## config.mk

```make
export PLATFORM = ihp-sg13g2
export DESIGN_NAME = msa_update_controller
export DESIGN_NICKNAME = d
export VERILOG_FILES = /design/src/rtl/msa_update_controller.sv
export SDC_FILE = /design/constraint.sdc
export NUM_CORES = 1
export LEC_CHECK = 0
export BUFFER_PORTS_ARGS = -buffer_cell sg13g2_buf_2
export CORE_MARGIN = 20
export CORE_UTILIZATION = 34
export DETAILED_ROUTE_END_ITERATION = 10
export GPL_ROUTABILITY_DRIVEN = 1
export GPL_TIMING_DRIVEN = 1
export SKIP_LAST_GASP = 1
export SLEW_MARGIN = 0
export SYNTH_ARGS = -nofsm -noshare
export SYNTH_HDL_FRONTEND = slang
export SYNTH_SLANG_ARGS = --single-unit
```

## constraint.sdc

```tcl
create_clock -name clk -period 18.3 [get_ports clk]
set_input_delay 2.745 -clock clk [delete_from_list [all_inputs] [get_ports clk]]
set_output_delay 2.745 -clock clk [all_outputs]
set_load 0.005 [all_outputs]
```

## src/rtl/msa_update_controller.sv

```systemverilog
// msa_update_controller: shadow/live MSA attribute registers with stream-safe commit and post-commit quiesce.
// Live values load atomically from shadow only at an active-line BS, or after a timeout if the stream stalls.
module msa_update_controller #(
    parameter int TIMEOUT_CYCLES = 2097152,
    parameter bit START_ENABLED  = 1'b0
) (
    input  logic        clk,
    input  logic        reset,
    input  logic        cfg_wr_en,
    input  logic [3:0]  cfg_addr,
    input  logic [23:0] cfg_wr_data,
    input  logic        cfg_commit,
    input  logic        cfg_enable,
    output logic        cfg_busy,
    output logic        cfg_wr_err,
    output logic        commit_forced,
    input  logic [72:0] in_data,
    output logic        msa_active,
    output logic [23:0] M_value,
    output logic [23:0] N_value,
    output logic [11:0] H_visible,
    output logic [11:0] V_visible,
    output logic [11:0] H_total,
    output logic [11:0] V_total,
    output logic [11:0] H_sync_width,
    output logic [11:0] V_sync_width,
    output logic [11:0] H_start,
    output logic [11:0] V_start,
    output logic [14:0] msa_flags
);
    localparam logic [8:0]  BS        = 9'b110111100;
    localparam int          TW        = $clog2(TIMEOUT_CYCLES + 1);
    localparam logic [14:0] FLAGS_RST = 15'h2000;
    typedef enum logic [1:0] {IDLE, PENDING, COMMIT, QUIESCE} state_t;
    state_t state_q, state_d;
    logic [TW-1:0] cnt_q, cnt_d;
    logic [5:0][23:0] sh_q, live_q;
    logic [14:0] shf_q, livef_q;
    logic s1_q, last_vb_q, last_vb_d, forced_q, forced_d, en_q, en_d, act_q, err_q;
    logic slot0, vb0, vb1, safe, prev0, vb_exit, wr_ok, unused_bits;
    assign unused_bits = ^in_data[72:18];
    assign slot0 = in_data[8:0] == BS;
    assign vb0 = in_data[9];
    assign vb1 = in_data[0];
    assign safe = (slot0 && !vb0) || (s1_q && !vb1);
    // a slot1 BS from the previous cycle precedes this cycle's slot0 BS in stream order
    assign prev0 = s1_q ? vb1 : last_vb_q;
    assign vb_exit = (s1_q && vb1 && !last_vb_q) || (slot0 && vb0 && !prev0);
    assign last_vb_d = slot0 ? vb0 : (s1_q ? vb1 : last_vb_q);
    assign cfg_busy = state_q != IDLE;
    assign wr_ok = cfg_wr_en && !cfg_busy;
    always_comb begin
        state_d  = state_q;
        cnt_d    = cnt_q;
        forced_d = forced_q;
        en_d     = en_q;
        case (state_q)
            IDLE: if (cfg_commit) begin
                state_d = PENDING;
                cnt_d   = '0;
            end
            PENDING: begin
                cnt_d = cnt_q + 1'b1;
                if (safe) begin
                    state_d  = COMMIT;
                    forced_d = 1'b0;
                end else if (cnt_q == TW'(TIMEOUT_CYCLES - 1)) begin
                    state_d  = COMMIT;
                    forced_d = 1'b1;
                end
            end
            COMMIT: begin
                cnt_d   = '0;
                en_d    = 1'b1;
                state_d = QUIESCE;
            end
            default: state_d = vb_exit ? IDLE : QUIESCE;
        endcase
    end
    always_ff @(posedge clk or posedge reset) begin
        if (reset) begin
            state_q   <= IDLE;
            cnt_q     <= '0;
            s1_q      <= 1'b0;
            last_vb_q <= 1'b1;
            forced_q  <= 1'b0;
            en_q      <= START_ENABLED;
            act_q     <= 1'b0;
            err_q     <= 1'b0;
        end else begin
            state_q   <= state_d;
            cnt_q     <= cnt_d;
            s1_q      <= in_data[17:9] == BS;
            last_vb_q <= last_vb_d;
            forced_q  <= forced_d;
            en_q      <= en_d;
            act_q     <= cfg_enable && en_d && (state_d != QUIESCE);
            err_q     <= cfg_busy && (cfg_wr_en || cfg_commit);
        end
    end
    always_ff @(posedge clk or posedge reset) begin
        if (reset) begin
            sh_q    <= '0;
            shf_q   <= FLAGS_RST;
            live_q  <= '0;
            livef_q <= FLAGS_RST;
        end else begin
            if (wr_ok && cfg_addr < 4'd6) sh_q[cfg_addr[2:0]] <= cfg_wr_data;
            if (wr_ok && cfg_addr == 4'd6) shf_q <= cfg_wr_data[14:0];
            if (state_q == COMMIT) begin
                live_q  <= sh_q;
                livef_q <= shf_q;
            end
        end
    end
    assign cfg_wr_err    = err_q;
    assign commit_forced = forced_q;
    assign msa_active    = act_q;
    assign M_value       = live_q[0];
    assign N_value       = live_q[1];
    assign H_visible     = live_q[2][11:0];
    assign V_visible     = live_q[2][23:12];
    assign H_total       = live_q[3][11:0];
    assign V_total       = live_q[3][23:12];
    assign H_sync_width  = live_q[4][11:0];
    assign V_sync_width  = live_q[4][23:12];
    assign H_start       = live_q[5][11:0];
    assign V_start       = live_q[5][23:12];
    assign msa_flags     = livef_q;
endmodule

```

==> results_dict.tcl <==
set metrics [dict create \
    run_status "finished clean" \
    detail_route.wirelength_um 46700 \
    fin_skew_ns 0.0135 \
    dp_worst_setup_slack_ns 13.30 \
    slew_headroom 0.647 \
    timing.final.crit_period_ns 4.51 \
    placeableCoreArea_um2 72800 \
    initial_core_util 0.345 \
    avgRoutedWirePerCell_um 38.4 \
    grt_max_degree 9 \
    cp_cell_instances "buf_2 > inv_1 > nand4_1 > nor3_1 > buf_1 > buf_1 > mux2_1" \
    timing.final.setup_violations 0 \
    grt_use_total 0.0625 \
    syn_inst 913 \
    pin_slew_with_the_least_headroom_to_its_limit_ns 0.886 \
    clock.fmax_mhz 222 \
    crit_slowest_cell "nor3_1" \
    die_area_um2 97100 \
    wl_metal3_um 22500 \
    max_stage_delay_ns 0.77 \
    drtPass1Iterations 4 \
    drive_above_1_share 0.227 \
    top_level_ports 269 \
    final_cycle_utilization_of_the_critical_path 0.246 \
    synth.yosys.warnings 1 \
    post-cts-setup-buffer-count 0 \
    cts_max_level 3 \
    timing.final.max_slew_violations 0 \
    power_density_nw_per_um2 57.2 \
    cell_count_after_placement 1158 \
    ctsLongestPathBuffers 3 \
    port_buffers 213 \
    ir_drop_v 0.000875 \
    regToRegStartpoint "state_q[0]" \
    route.layer.metal2.wl_um 24000 \
    critPathCaptureType "register" \
    antenna-diode-count 0 \
    crit_buf_inv 4 \
    drt_first_iter_violations 261 \
    grt_setup_unrepaired "no" \
    synth.lib_cells_used.distinct 30 \
    cts.sink_count 348 \
    hpwlAfterDp_um 35200 \
    gpl.final_weighted_congestion 0.553 \
    postSynthNetCount 1019 \
    clock_tree.root_cell "buf_8" \
    leakagePower_nw 2930 \
    pins_over_their_fanout_limit 0 \
    layout.nets 1319 \
    first_global_vias 8687 \
    postCtsHoldBufs 0 \
    tritoncts "built" \
    ys_seq_area_frac 0.680 \
    metal4RoutedLength_um 197 \
    syn-cell-area_um2 25100 \
    tritoncts.num_buffers 53 \
    via_count 7700 \
    antenna_found_initial 0 \
    fin_cells 1216 \
    placementRows 71 \
    wire_length_of_the_first_global_routing_pass_um 68900 \
    hold_path_startpoint "en_q" \
    path_common_cell "buf_1" \
    setup_total_negative_slack_ns 0 \
    nWellTaps 0 \
    cp.arrival_ns 4.72 \
    worst-endpoint-required_ns 18.51 \
    synth-seq-cells 348 \
    drcViolationCount 0 \
    r2r_cells 6 \
    r2r-end "sh_q[13]" \
    insertion_delay_ns 0.34 \
    postLayoutCellArea_um2 29500 \
    timing.critical_path.fanout_max 7 \
    holdPathEnd "msa_active" \
    die_w_um 312 \
    finalWorstSetupSlack_ns 13.79 \
    path_delay_family "simple AND/OR/NAND/NOR gates" \
    critical_path_class "input port to register" \
    antenna_violating_nets_post_route 0 \
    vias_per_cell 6.33 \
    timing.reg2reg.setup_slack_ns 15.92 \
    maxCapViolCount 0 \
    postPlaceCellArea_um2 27100 \
    floorplan.die.height_um 312 \
    mapped_avg_cell_area_um2 27.5 \
    critPathLaunchType "input port" \
    cts_resizes 0 \
    finalHoldViolations 0 \
    hold_path_depth 1 \
    grt.overflow.total 0 \
    clkSlewWorstSetupHoldPaths_ns 0.03 \
    syn2layout_area_growth_pct 17.6 \
    min_path_type "register to register" \
]
cell usage after synthesis:
cell      number  area, µm²
a21o_1        11        140
a21oi_1       15        136
a22oi_1        1       10.8
and2_1         6       54.4
and3_1         2       25.4
and4_1         1       14.5
buf_1         46        334
buf_2         19        172
buf_4          9        131
buf_8          3       70.8
dfrbpq_1     348      17000
inv_1         13       70.8
mux2_1       316       5730
nand2_1       19        138
nand2b_1      12        109
nand3_1       10       90.7
nand3b_1       3       38.1
nand4_1        8       87.1
nor2_1        11       79.8
nor2_2         1       10.9
nor2b_1        5       45.4
nor3_1         6       54.4
nor3_2         2       32.7
nor4_1         2       21.8
nor4_2         2       43.5
o21ai_1       38        345
or2_1          1       9.07
or3_1          1       12.7
or4_1          1       14.5
xnor2_1        1       14.5
state kept, by name, summed over array words and instances, names as in the netlist, 15 cells and up:
signal / flops
sh_q: 144
M_value: 24
cnt_q: 22
N_value: 24
msa_flags: 15
shf_q: 15
cell families after synthesis:
logic type             count (synthesis)  synth area share
AND/OR/NAND/NOR                       93            0.0351
buffers and inverters                 90            0.0310
AO/OA/AOI/OAI                         65            0.0252
multiplexers                         316             0.229
XOR/XNOR                               1          0.000579
flip-flops                           348             0.680
area by class of cell:
class / instances / area [µm²]
multi-input cells: 475 / 7260
clock buffers: 57 / 2390
fillers: 4154 / 43300
inverters: 13 / 70.8
repair buffers: 322 / 2720
flip-flops and latches: 348 / 17000
clock inverters: 1 / 10.9
report_power, final:
group	switching [mW]	internal, mW
Combinational	0.0169	0.00678
Sequential	0.000490	1.03
Clock	0.217	0.415
Total	0.234	1.45
stage by stage:
| stage | power (mW) | hold WS, ns | util |
|---|---|---|---|
| finish | 1.69 | 0.282 | 0.405 |
| global route | 1.73 | 0.292 | 0.405 |
| CTS | 1.70 | 0.278 | 0.405 |
| detailed placement | 1.06 | 0.270 | 0.372 |
| global placement | 1.06 | 0.267 | 0.372 |
| floorplan | 1.07 | 0.259 | - |
placed cells by master, fill, tap and decap left out, drive strengths merged:
master	n
xnor2	1
or4	1
inv	14
a21oi	15
nor4	4
dfrbpq	348
nand3	10
or3	1
nand2b	12
nor2b	5
buf	379
nor2	12
a21o	11
nand2	19
nand4	8
o21ai	38
mux2	316
nor3	8
and2	6
nand3b	3
and4	1
or2	1
and3	2
a22oi	1
layer usage:
metal   GRT usage  vias to the layer above  part of all wire
Metal2      0.144                     3568              0.51
Metal1          -                     4087                 -
Metal5          0                        -                 0
Metal4          0                        0            0.0042
Metal3      0.109                       45              0.48
worst max-delay path by stage:
stage / start / to / slack [ns] / depth (start not counted)
5_1_grt: cfg_addr[3] / sh_q[13] / 13.53 / 7
3_3_place_gp: cfg_addr[3] / sh_q[14] / 13.34 / 7
2_1_floorplan: reset / H_start[0] / 9.49 / 1
6_report: cfg_addr[3] / sh_q[13] / 13.79 / 7
3_5_place_dp: cfg_addr[3] / sh_q[13] / 13.30 / 7
4_1_cts: cfg_addr[3] / sh_q[13] / 13.66 / 7
worst register-to-register path, stage by stage (launching register included):
cell and delay, ns:
dfrbpq_1 0.23, nor2_2 0.12, nand4_1 0.29, nor3_1 0.77
buf_1 0.41, buf_1 0.24, mux2_1 0.19
Note: power is estimated with default switching activity, not from simulation.
